`src/rtl/match_session_fsm.sv`:
```
// Multiplayer session controller for N_OPP opponent links.
// Tracks game start/end synchronisation per opponent, drives handshake request
// flags to the link senders and reports session status to game logic/display.
// Ready, lost and won phases are bounded by on-chip cycle counters.
//
// Ports:
//   clk, rst_l          clock, asynchronous active-low reset
//   player_ready        player initiates a multiplayer game
//   player_unready      player cancels before the game starts
//   top_out             local player lost
//   ack_received[N]     per-opponent ACK from the link receivers (level or pulse)
//   opp_lost[N]         per-opponent game-lost indication from the link receivers
//   send_ready          request ACK on all handshake lines
//   send_game_lost      request GAME END on all handshake lines
//   game_active         any state but IDLE
//   gameready/ingame/gamelost/gamewon  one-hot state status
//   opp_alive[N]        opponents not yet seen losing
//   ready_timeout       one-cycle pulse when the ready phase is abandoned by timeout
module match_session_fsm #(
    parameter int unsigned N_OPP                = 1,
    parameter int unsigned READY_TIMEOUT_CYCLES = 0,
    parameter int unsigned LOST_TIMEOUT_CYCLES  = 0,
    parameter int unsigned WIN_TIMEOUT_CYCLES   = 1024
) (
    input  logic             clk,
    input  logic             rst_l,
    input  logic             player_ready,
    input  logic             player_unready,
    input  logic             top_out,
    input  logic [N_OPP-1:0] ack_received,
    input  logic [N_OPP-1:0] opp_lost,
    output logic             send_ready,
    output logic             send_game_lost,
    output logic             game_active,
    output logic             gameready,
    output logic             ingame,
    output logic             gamelost,
    output logic             gamewon,
    output logic [N_OPP-1:0] opp_alive,
    output logic             ready_timeout
);

    localparam int unsigned MAX_RL = (READY_TIMEOUT_CYCLES > LOST_TIMEOUT_CYCLES) ?
                                     READY_TIMEOUT_CYCLES : LOST_TIMEOUT_CYCLES;
    localparam int unsigned MAX_T  = (MAX_RL > WIN_TIMEOUT_CYCLES) ? MAX_RL : WIN_TIMEOUT_CYCLES;
    localparam int unsigned CNT_W  = (MAX_T < 1) ? 1 : $clog2(MAX_T + 1);

    // Last count value of each phase; a timeout of T fires at count T-1.
    localparam int unsigned READY_LAST_I = (READY_TIMEOUT_CYCLES == 0) ? 0 : READY_TIMEOUT_CYCLES - 1;
    localparam int unsigned LOST_LAST_I  = (LOST_TIMEOUT_CYCLES == 0)  ? 0 : LOST_TIMEOUT_CYCLES - 1;
    localparam int unsigned WIN_LAST_I   = (WIN_TIMEOUT_CYCLES == 0)   ? 0 : WIN_TIMEOUT_CYCLES - 1;
    localparam logic [CNT_W-1:0] READY_LAST = CNT_W'(READY_LAST_I);
    localparam logic [CNT_W-1:0] LOST_LAST  = CNT_W'(LOST_LAST_I);
    localparam logic [CNT_W-1:0] WIN_LAST   = CNT_W'(WIN_LAST_I);
    localparam logic READY_TO_EN = (READY_TIMEOUT_CYCLES != 0);
    localparam logic LOST_TO_EN  = (LOST_TIMEOUT_CYCLES != 0);

    typedef enum logic [2:0] {
        S_IDLE     = 3'd0,
        S_READY    = 3'd1,
        S_IN_GAME  = 3'd2,
        S_LOST     = 3'd3,
        S_WON      = 3'd4
    } state_t;

    state_t             state_q, state_d;
    logic [N_OPP-1:0]   ack_seen_q, ack_seen_d;
    logic [N_OPP-1:0]   lost_seen_q, lost_seen_d;
    logic [CNT_W-1:0]   cnt_q, cnt_d;
    logic               ready_timeout_d;
    logic               send_ready_d, send_game_lost_d, game_active_d;
    logic               gameready_d, ingame_d, gamelost_d, gamewon_d;

    logic [N_OPP-1:0]   ack_now, lost_now;
    logic               all_ack, all_lost, all_done;
    logic               state_change;

    // Sticky history merged with same-cycle arrivals so a late bit still counts.
    always_comb begin
        ack_now  = ack_seen_q | ack_received;
        lost_now = lost_seen_q | opp_lost;
        all_ack  = &ack_now;
        all_lost = &lost_now;
        all_done = &(ack_now | lost_now);
    end

    // Next state, counters, sticky registers and output decode of the next state.
    always_comb begin
        state_d         = state_q;
        ready_timeout_d = 1'b0;
        cnt_d           = cnt_q;
        ack_seen_d      = ack_seen_q;
        lost_seen_d     = lost_seen_q;

        case (state_q)
            S_IDLE: begin
                if (player_ready) state_d = S_READY;
            end
            S_READY: begin
                if (player_unready) begin
                    state_d = S_IDLE;
                end else if (all_ack) begin
                    state_d = S_IN_GAME;
                end else if (READY_TO_EN && (cnt_q == READY_LAST)) begin
                    state_d         = S_IDLE;
                    ready_timeout_d = 1'b1;
                end
            end
            S_IN_GAME: begin
                // A simultaneous win takes precedence over the local top-out.
                if (all_lost)     state_d = S_WON;
                else if (top_out) state_d = S_LOST;
            end
            S_LOST: begin
                // Opponents already out cannot ACK, so their loss stands in for it.
                if (all_done)                                    state_d = S_IDLE;
                else if (LOST_TO_EN && (cnt_q == LOST_LAST))     state_d = S_IDLE;
            end
            S_WON: begin
                if (cnt_q == WIN_LAST) state_d = S_IDLE;
            end
            default: state_d = S_IDLE;
        endcase

        state_change = (state_d != state_q);

        // Phase counter: restarts on every state change, runs only in timed phases.
        if (state_change) begin
            cnt_d = '0;
        end else if ((state_q == S_READY) || (state_q == S_LOST) || (state_q == S_WON)) begin
            cnt_d = cnt_q + CNT_W'(1);
        end

        if (state_change) begin
            ack_seen_d = '0;
        end else if ((state_q == S_READY) || (state_q == S_LOST)) begin
            ack_seen_d = ack_seen_q | ack_received;
        end

        // Loss history survives the return to IDLE so the display keeps the result.
        if ((state_d == S_READY) && (state_q != S_READY)) begin
            lost_seen_d = '0;
        end else if ((state_q == S_IN_GAME) || (state_q == S_LOST)) begin
            lost_seen_d = lost_seen_q | opp_lost;
        end

        game_active_d    = (state_d != S_IDLE);
        gameready_d      = (state_d == S_READY);
        ingame_d         = (state_d == S_IN_GAME);
        gamelost_d       = (state_d == S_LOST);
        gamewon_d        = (state_d == S_WON);
        // WON keeps ACKing so the last opponent's GAME END is acknowledged.
        send_ready_d     = (state_d == S_READY) || (state_d == S_WON);
        send_game_lost_d = (state_d == S_LOST);
    end

    // State, sticky and output registers.
    always_ff @(posedge clk or negedge rst_l) begin
        if (!rst_l) begin
            state_q        <= S_IDLE;
            ack_seen_q     <= '0;
            lost_seen_q    <= '0;
            cnt_q          <= '0;
            ready_timeout  <= 1'b0;
            send_ready     <= 1'b0;
            send_game_lost <= 1'b0;
            game_active    <= 1'b0;
            gameready      <= 1'b0;
            ingame         <= 1'b0;
            gamelost       <= 1'b0;
            gamewon        <= 1'b0;
            opp_alive      <= '1;
        end else begin
            state_q        <= state_d;
            ack_seen_q     <= ack_seen_d;
            lost_seen_q    <= lost_seen_d;
            cnt_q          <= cnt_d;
            ready_timeout  <= ready_timeout_d;
            send_ready     <= send_ready_d;
            send_game_lost <= send_game_lost_d;
            game_active    <= game_active_d;
            gameready      <= gameready_d;
            ingame         <= ingame_d;
            gamelost       <= gamelost_d;
            gamewon        <= gamewon_d;
            opp_alive      <= ~lost_seen_d;
        end
    end

endmodule

```
`config.mk`:
```
export PLATFORM = ihp-sg13g2
export DESIGN_NAME = match_session_fsm
export DESIGN_NICKNAME = d
export VERILOG_FILES = /design/src/rtl/match_session_fsm.sv
export SDC_FILE = /design/constraint.sdc
export NUM_CORES = 1
export LEC_CHECK = 0
export BUFFER_PORTS_ARGS = -buffer_cell sg13g2_buf_1
export CAP_MARGIN = 20
export CORE_UTILIZATION = 50
export CTS_CLUSTER_SIZE = 5
export DETAILED_ROUTE_END_ITERATION = 6
export PLACE_DENSITY_LB_ADDON = 0.25
export SYNTH_ARGS = -nofsm -noshare
export SYNTH_HDL_FRONTEND = slang
export SYNTH_SLANG_ARGS = --single-unit
```
`constraint.sdc`:
```
create_clock -name clk -period 0.9 [get_ports clk]
set_input_delay 0.225 -clock clk [delete_from_list [all_inputs] [get_ports clk]]
set_output_delay 0.225 -clock clk [all_outputs]
set_load 0.05 [all_outputs]
```
==> summary.md, run 1 <==
| Metric | Value |
|---|---|
| Failing checks | negative setup slack |
| Tot GR Track Use | 5.54% |
| Hold buffers post-CTS | 0 |
| Worst Path Max Fanout | 6 |
| PwrDens | 649 nW/um2 |
| WP data required | 0.99 ns |
| Die X | 98.4 um |
| Pre-CTS WS | -0.160 ns |
| Crit Path Class | flop to flop |
| Bufs on Longest Clock Path | 2 |
| WL Metal2 | 1910 um |
| Ports | 16 |
| Crit. End Element | flop |
| Post-synth top cells | dfrbpq_1 (22), nor2_1 (18), nand2_1 (8) |
| Sw frac | 14.4% |
| Crit path buf inv count | 3 |
| Metal4 routed WL | 116 um |
| CTS tree | built |
| Max cap viols | 0 |
| Clk pin slew, worst setup/hold paths | 0.08 ns |
| Synthesis-stage register bit count | 22 |
| Wire length on Metal3 | 1550 um |
| HPWL Detailed | 2800 um |
| Combinational share of power | 2.9% |
| Sequential share of power | 77.4% |
| Tcrit/Tclk final | 118% |
| Fin Clk Skew | 0.0164 ns |
| Core Area | 3800 um2 |
| Synth Warn # | 1 |
| Max-slew headroom | 90.3% |
| Peak VDD IR | 5.82 mV |
| Gr ovfl total | 0 |
| CP arrival | 1.16 ns |
| Max-fanout violation count | 0 |
| Mapped Avg Cell Area | 17.2 um2 |
| Num CTS Buffers | 5 |
| Unrepaired setup endpoints after global routing | yes |
| DR top layer | Metal4 |
| Status | finished, violations left |
| First-pass GRT wire length | 5720 um |
| Worst-path cell chain | buf_1, nor2_2, buf_1, a22oi_1, buf_1, xor2_1, nor2_2 |
| Worst hold path type | input port to flop |
| Buffers on Ports | 14 |
| Post-synth top area share | 53.6% |
| Final min period | 1.07 ns |
| Die Area | 9680 um2 |
| Antenna violations before repair | 0 |
| CTS Root Cell | buf_2 |
| Row count | 16 |
| First-iteration detailed-routing DRC count | 45 |
| DR vias | 998 |
| Sw Pwr | 238 uW |
| Wire per inst | 19.5 um |
| Initial Utilization | 52.9% |
| # setup viols final | 16 |
| Critical path startpoint category | flop |
| Router iterations before antenna repair | 4 |
| Number of remaining DRC errors | 0 |
| Fmax | 939 MHz |
| Tapcells | 0 |
| Post-Syn Nets | 124 |
| Post-route ant nets | 0 |
| Placer Congestion | 0.467 |
| Slowest stage cell on the critical path | dfrbpq_2 |
| Largest stage delay, worst path | 0.25 ns |
| Share of layout cells above drive strength 1 | 17.9% |
| Synth top area cells | dfrbpq_1 (54%), nor2_1 (6.5%), xor2_1 (4.3%) |
| Endpoints failing hold | 0 |
| Final worst slack | -0.165 ns |
| Final wirelength | 3580 um |
| Post-synth cell types | 26 |
| P&R area growth vs syn | 26.4% |
| Vias in the first global route | 992 |
| Final net count | 191 |
| Clk Latency, worst-skew pair | 0.20 ns |
| DIE HEIGHT | 98.4 um |
| Antenna fix cells | 0 |
| Clock network power share | 19.8% |
| Cell mode on critical path | buf_1 |
| Leakage | 91.4 nW |
| Syn Inst Count | 117 |
| Internal | 1.41 mW |
| Most frequent cell after synthesis | dfrbpq_1 |
| Clock Sinks | 22 |
| Main synth FF type | dfrbpq_1 |
| Netlist Area Pre-Place | 2010 um2 |
| Hold WS | 0.254 ns |
| Sequential-to-total area share from yosys stat | 53.6% |
| Max-slew violations | 0 |
| Worst slew pin tran | 0.243 ns |
| Pwr Total | 1.65 mW |
| Largest area contributor in the netlist | dfrbpq_1 |
| H-tree level count | 2 |
| Largest net degree at the start of global routing | 9 |
| Top Family by Delay on Critical Path | buffers and inverters |
| DR vias/cell | 5.42 |
-- metal layers --
metal   track usage, %  vias to the layer above
Metal1               -                      544
Metal2            14.1                      427
Metal3            8.74                       27
Metal4               0                        0
Metal5               0                        -
-- worst register-to-register path, stage by stage, from the launching register on --
cell and delay [ns]:
dfrbpq_2 0.25, buf_1 0.09, nor2_2 0.04, buf_1 0.07
a22oi_1 0.20, buf_1 0.13, xor2_1 0.13, nor2_2 0.05
-- layout make-up --
cell class	instances	area, um2
fillers	192	1260
flip-flops and latches	22	1080
clock inverters	2	10.9
inverters	5	27.2
repair buffers	67	521
tie cells	1	7.26
clock buffers	5	45.4
multi-input cells	82	846
-- cells in the final DEF, fill, tap and decap left out, types with 2 or more instances in the layout --
| cell type | instances |
|---|---|
| nor2_2 | 5 |
| dfrbpq_2 | 3 |
| nand4_1 | 4 |
| or3_1 | 2 |
| nand2_2 | 3 |
| nand3_1 | 6 |
| xnor2_1 | 4 |
| and2_1 | 3 |
| or2_1 | 2 |
| nand2_1 | 6 |
| buf_1 | 56 |
| xor2_1 | 6 |
| nor2_1 | 13 |
| o21ai_1 | 7 |
| nor2b_1 | 2 |
| inv_1 | 7 |
| a22oi_1 | 3 |
| nor3_1 | 2 |
| dfrbpq_1 | 19 |
| a21oi_1 | 5 |
| buf_2 | 15 |
-- timing repair --
action,in CTS,in global routing
pin swaps,3,6
setup buffers,2,7
resized for setup,1,13
endpoints found under the setup margin,16,23
-- path summary, 6_finish.rpt --
kind                       depth (start not counted)       start  slack (ns)    endpoint
hold reg to reg                                    2   cnt_q[10]        0.35   cnt_q[10]
setup / recovery                                   7  state_q[1]       -0.17    cnt_q[1]
hold / removal                                     4     top_out        0.25    gamelost
min in group asynchronous                          1       rst_l        0.29    cnt_q[9]
max in group asynchronous                          2       rst_l        0.40  send_ready
setup reg to reg                                   7  state_q[1]       -0.17    cnt_q[1]
-- sequential cells by signal, summed over array words and instances, names as in the netlist --
name,cells
ack_seen_q,1
cnt_q,11
gamelost,1
ingame,1
send_ready,1
opp_alive,1
gameready,1
game_active,1
state_q,3
lost_seen_q,1
-- kinds of logic (layout without fill, tap and decap cells) --
group / after synthesis / in the layout / share of synthesized area, %
xor gates and xnor gates: 10 / 10 / 7.22
DFF: 22 / 22 / 53.6
and+or+nand+nor: 54 / 54 / 23.6
other: 1 / 1 / 0.361
AOI/OAI and AO/OA: 18 / 18 / 8.84
buffers and inverters: 12 / 79 / 6.41
-- stage by stage --
stage	utilization [%]	TNS, ns	cell area, um2	instances
after CTS	64.2	-1.58	2440	178
after global routing	66.8	-3.52	2540	184
after detailed placement	62.4	-1.84	2370	170
final	66.8	-1.87	2540	184
after global placement	62.4	-1.13	2370	170
after floorplan	-	-0.378	2040	117
-- power groups by stage --
stage	clock network [mW]	logic [mW]	registers, mW
global placement	0	0.0447	1.30
CTS	0.336	0.0461	1.28
finish	0.326	0.0472	1.28
floorplan	0	0.0138	1.30
detailed placement	0	0.0460	1.30
global route	0.374	0.0524	1.27
Note: power is estimated with default switching activity, not from simulation.
==> run 2, diff against run 1 <==
==> constraint.sdc (replaced) <==
create_clock -name clk -period 0.9 [get_ports clk]
set_input_delay 0.045 -clock clk [delete_from_list [all_inputs] [get_ports clk]]
set_output_delay 0.045 -clock clk [all_outputs]
set_load 0.05 [all_outputs]
==> run 2 against run 1 <==
The run still ends with negative setup slack unresolved. Sequential share of layout area down 0.56 points. Sequential power about the same. Hold slack worse by 0.17 ns. Non-clock buffer count down 2. Largest cell class unchanged.
==> summary.md, run 2 (synthesized netlist as in run 1, its figures left out) <==
| Metric | Value |
|---|---|
| Share of layout cells above drive strength 1 | 22.4% |
| WP data required | 0.97 ns |
| Max cap viols | 0 |
| Final wirelength | 3590 um |
| Most common cell after layout, fill and taps aside | buf_1 |
| Most frequent cells in the layout | buf_1 (54), dfrbpq_1 (18), buf_2 (15) |
| HPWL Detailed | 2600 um |
| Hold buffers post-CTS | 0 |
| Largest registers | cnt_q (11), state_q (3) |
| CTS tree | built |
| DR vias | 998 |
| Worst Path Max Fanout | 6 |
| DR vias/cell | 5.45 |
| Max reg flops | 11 |
| Clock Sinks | 22 |
| Peak VDD IR | 5.14 mV |
| Status | finished, violations left |
| Tapcells | 0 |
| Metal4 Track Usage GR | 0.104% |
| Clock network power share | 20.5% |
| Wire per inst | 19.6 um |
| DIE HEIGHT | 98.4 um |
| Ports | 16 |
| # setup viols final | 16 |
| Gr ovfl total | 0 |
| Fin Clk Skew | 0.0144 ns |
| Final worst slack | -0.157 ns |
| Die Area | 9680 um2 |
| Post-Layout Cell Count | 183 |
| Number of remaining DRC errors | 0 |
| Row count | 16 |
| Worst hold path type | input port to flop |
| Buffers on Ports | 14 |
| First-iteration detailed-routing DRC count | 56 |
| Most Used Layer, Global Route | Metal2 |
| First-pass GRT wire length | 6020 um |
| Num CTS Buffers | 5 |
| Vias in the first global route | 1011 |
| Worst slew pin tran | 0.249 ns |
| Clk pin slew, worst setup/hold paths | 0.08 ns |
| PwrDens | 644 nW/um2 |
| H-tree level count | 2 |
| Placer Congestion | 0.473 |
| Internal | 1.42 mW |
| Core Area | 3800 um2 |
| Initial Utilization | 52.9% |
| Router iterations before antenna repair | 4 |
| Crit. End Element | flop |
| Placed Cells | 164 |
| Leakage | 88.3 nW |
| Die X | 98.4 um |
| Clk Latency, worst-skew pair | 0.20 ns |
| Tcrit/Tclk final | 117% |
| Max-slew headroom | 90.1% |
| Final min period | 1.06 ns |
| P&R area growth vs syn | 28.2% |
| Critical path startpoint category | flop |
| Endpoints failing hold | 0 |
| Metal3 Resource Use GR | 8.12% |
| CTS Root Cell | buf_2 |
| Sequential share of power | 76.8% |
| Combinational share of power | 2.7% |
| Max-slew violations | 0 |
| Sw frac | 14.4% |
| Antenna violations before repair | 0 |
| Fmax | 946 MHz |
| Final net count | 189 |
| Largest Register | cnt_q |
| Max-fanout violation count | 0 |
| Post-route ant nets | 0 |
| Tot GR Track Use | 5.75% |
| Unrepaired setup endpoints after global routing | yes |
| GR Layer Usage Metal2 | 15.8% |
| Failing checks | negative setup slack |
| Pre-CTS WS | -0.113 ns |
| Bufs on Longest Clock Path | 2 |
| Largest net degree at the start of global routing | 9 |
| Sw Pwr | 240 uW |
| Antenna fix cells | 0 |
| CP arrival | 1.13 ns |
| Crit Path Class | flop to flop |
## run 2: changes by cell type in the layout (fill, tap and decap cells not counted), sizes merged
cell / change
buf: -1
## run 2: stage by stage
step,util (%),area (um2),power (mW),hold WS (ns),TNS (ns)
final,67.8,2580,1.66,0.0794,-2.15
after global routing,67.8,2580,1.71,0.0688,-3.43
after CTS,66.5,2530,1.67,0.0765,-1.62
after detailed placement,61.6,2340,1.34,0.303,-1.40
after global placement,61.6,2340,1.34,0.289,-0.637
after floorplan,-,2040,1.31,0.142,-0.378
## run 2: power groups by stage
stage / Clock, mW / Sequential, mW / Combinational (mW)
floorplan: 0 / 1.30 / 0.0138
global placement: 0 / 1.30 / 0.0418
detailed placement: 0 / 1.30 / 0.0429
CTS: 0.351 / 1.28 / 0.0438
global route: 0.384 / 1.27 / 0.0498
finish: 0.341 / 1.28 / 0.0445
## run 2: cell type report
cell class	count	area (um2)
repair buffers	65	523
fillers	204	1220
clock buffers	6	52.6
multi-input cells	82	873
flip-flops and latches	22	1090
inverters	5	27.2
tie cells	1	7.26
clock inverters	2	10.9
## run 2: routing by layer
metal / share of wire [%] / wire [um] / up-vias
Metal5: 0 / 0 / -
Metal4: 4.8 / 171 / 0
Metal2: 53 / 1910 / 426
Metal3: 42 / 1500 / 36
Metal1: - / - / 536
## run 2: worst max-delay path: stages (launching register included)
cell	delay, ns
dfrbpq_2	0.23
buf_2	0.10
buf_8	0.08
and2_1	0.07
a22oi_1	0.09
nand2b_2	0.12
nand2_2	0.08
buf_2	0.11
a21oi_2	0.06
## run 2: worst paths after layout
check | from | endpoint | slack, ns | cells after the start
worst max-delay path | state_q[1] | cnt_q[10] | -0.16 | 8
worst min-delay path | top_out | gamelost | 0.08 | 4
worst max register to register | state_q[1] | cnt_q[10] | -0.16 | 8
worst min register to register | state_q[2] | gameready | 0.35 | 1
max in group asynchronous | rst_l | ingame | 0.55 | 2
min in group asynchronous | rst_l | ack_seen_q | 0.16 | 1
## run 2: repair_timing
action | 4_1_cts | 5_1_grt
resized for setup | 14 | 9
setup buffers | 9 | 3
endpoints found under the setup margin | 15 | 18
cloned | 0 | 0
pin swaps | 13 | 5
==> run 3, diff against run 2 <==
--- a/config.mk
+++ b/config.mk
@@ -7,10 +7,13 @@
 export LEC_CHECK = 0
 export BUFFER_PORTS_ARGS = -buffer_cell sg13g2_buf_1
 export CAP_MARGIN = 20
-export CORE_UTILIZATION = 50
+export CELL_PAD_IN_SITES_DETAIL_PLACEMENT = 1
+export CELL_PAD_IN_SITES_GLOBAL_PLACEMENT = 2
+export CORE_UTILIZATION = 34
 export CTS_CLUSTER_SIZE = 5
 export DETAILED_ROUTE_END_ITERATION = 6
 export PLACE_DENSITY_LB_ADDON = 0.25
+export SLEW_MARGIN = 5
 export SYNTH_ARGS = -nofsm -noshare
 export SYNTH_HDL_FRONTEND = slang
 export SYNTH_SLANG_ARGS = --single-unit
==> run 3 against run 2 <==
The flow still finishes with violations (negative setup slack). Final cell count is 2.2% lower. Setup slack improved by 0.048 ns. Sequential share of layout area is 0.34 points lower. Global-route usage down 0.98 points. Count of clock-buffer cells in the layout decreased by 1. Highest routed layer unchanged.
==> summary.md, run 3 (synthesized netlist as in run 1, its figures left out) <==
| Metric | Value |
|---|---|
| Worst hold path type | input port to async pin |
| Status | finished, violations left |
| # setup viols final | 15 |
| RR Startpoint | state_q[1] |
| Fin area | 2600 um2 |
| Area after DPL | 2340 um2 |
| Fin Clk Skew | 0.00354 ns |
| Top Family by Delay on Critical Path | simple AND/OR/NAND/NOR gates |
| Largest net degree at the start of global routing | 9 |
| Pre-CTS WS | -0.118 ns |
| Final worst slack | -0.109 ns |
| Leakage | 173 nW |
| WP data required | 0.97 ns |
| Critical path startpoint category | flop |
| Initial Utilization | 36.7% |
| Vias in the first global route | 1110 |
| Clk Latency, worst-skew pair | 0.19 ns |
| Clk pin slew, worst setup/hold paths | 0.04 ns |
| Hold buffers post-CTS | 0 |
| Crit. End Element | flop |
| CTS tree | built |
| CTS Root Cell | buf_4 |
| Max-slew headroom | 91.0% |
| Final TNS setup | -1.28 ns |
| Die X | 112 um |
| Ports | 16 |
| Antenna violations before repair | 0 |
| First-iteration detailed-routing DRC count | 47 |
| Crit path launch | state_q[1] |
| Bufs on Longest Clock Path | 2 |
| Num CTS Buffers | 5 |
| Row count | 19 |
| Antenna fix cells | 0 |
| Die Area | 12500 um2 |
| Unrepaired setup endpoints after global routing | yes |
| Core Area | 5480 um2 |
| Tot GR Track Use | 4.77% |
| Tcrit/Tclk final | 112% |
| Endpoints failing hold | 0 |
| Pwr Total | 1.74 mW |
| First-pass GRT wire length | 6690 um |
| PwrDens | 668 nW/um2 |
| Most frequent cells in the layout | buf_1 (52), dfrbpq_1 (17), nor2_2 (13) |
| Worst Path Max Fanout | 7 |
| Slowest stage cell on the critical path | dfrbpq_2 |
| Router iterations before antenna repair | 4 |
| Peak VDD IR | 4.31 mV |
| Max cap viols | 0 |
| CP arrival | 1.08 ns |
| DR vias | 994 |
| DR vias/cell | 5.55 |
| Most common cell after layout, fill and taps aside | buf_1 |
| Worst slew pin tran | 0.226 ns |
| P&R area growth vs syn | 29.5% |
| Failing checks | negative setup slack |
| Fmax | 991 MHz |
| Number of remaining DRC errors | 0 |
| Crit path buf inv count | 1 |
| Largest registers | cnt_q (11), state_q (3) |
| Buffers on Ports | 14 |
| HPWL Detailed | 3050 um |
| Crit Path Class | flop to flop |
| DIE HEIGHT | 112 um |
| Max-fanout violation count | 0 |
| Hold WS | 0.0879 ns |
| Clock Sinks | 22 |
| Largest Register | cnt_q |
| Fillers | 403 |
| Tapcells | 0 |
| Placer Congestion | 0.465 |
| Wire per inst | 21.8 um |
| Final wirelength | 3910 um |
| Gr ovfl total | 0 |
| Final min period | 1.01 ns |
| Share of layout cells above drive strength 1 | 22.9% |
| Final net count | 186 |
| Max-slew violations | 0 |
| H-tree level count | 2 |
| Largest stage delay, worst path | 0.24 ns |
| Post-route ant nets | 0 |
| Worst-path cell chain | nand2b_1, nand2_1, a221oi_1, nand2_2, buf_8, nor2_2 |
| Max reg flops | 11 |
[run 3: cell types whose count changed in the layout (fill, tap and decap cells not counted), moves of 2 or more]
cell and change:
buf_1 -2, nor3_1 +2, buf_2 -10, buf_4 +6
nor2_1 -3, nor2_2 +3, nor3_2 -2, buf_8 +2
[run 3: layout make-up]
cell class	count	area (um2)	area share (%)
Inverter	5	27.2	1.05
Multi-Input combinational cell	82	867	33.3
Tie cell	1	7.26	0.279
Clock buffer	5	72.6	2.79
Timing Repair Buffer	62	532	20.4
Sequential cell	22	1090	41.7
Clock inverter	2	10.9	0.418
[run 3: path summary, 6_finish.rpt]
| check | end | slack [ns] | cells after the start |
|---|---|---|---|
| min in group clk | gamelost | 0.10 | 4 |
| worst max register to register | cnt_q[4] | -0.11 | 6 |
| worst min-delay path | cnt_q[0] | 0.09 | 1 |
| max in group asynchronous | send_ready | 0.52 | 2 |
| worst min register to register | cnt_q[10] | 0.34 | 2 |
| worst max-delay path | cnt_q[4] | -0.11 | 6 |
[run 3: worst reg2reg max path, stage by stage, from the launching register on]
cell and delay, ns:
dfrbpq_2 0.24, nand2b_1 0.11, nand2_1 0.06, a221oi_1 0.19, nand2_2 0.13, buf_8 0.12
nor2_2 0.04
[run 3: where the power goes]
part | internal (mW) | switching, mW
Clock | 0.211 | 0.200
Sequential | 1.29 | 0
Combinational | 0.0141 | 0.0295
[run 3: routing by layer]
layer | wire length [um] | part of all wire (%) | global-route usage, %
Metal5 | 0 | 0 | 0
Metal4 | 69 | 1.8 | 0
Metal3 | 1630 | 42 | 7.28
Metal2 | 2210 | 57 | 12.4
[run 3: repair_timing]
action,CTS,global route
setup endpoints to repair,20,19
resized for setup,5,23
setup buffers,4,4
pin swaps,7,14
[run 3: metrics by stage]
step / instances / util, %
finish: 179 / 47.5
global route: 179 / 47.5
CTS: 175 / 45.1
detailed placement: 165 / 42.7
global placement: 165 / 42.7
floorplan: 117 / -
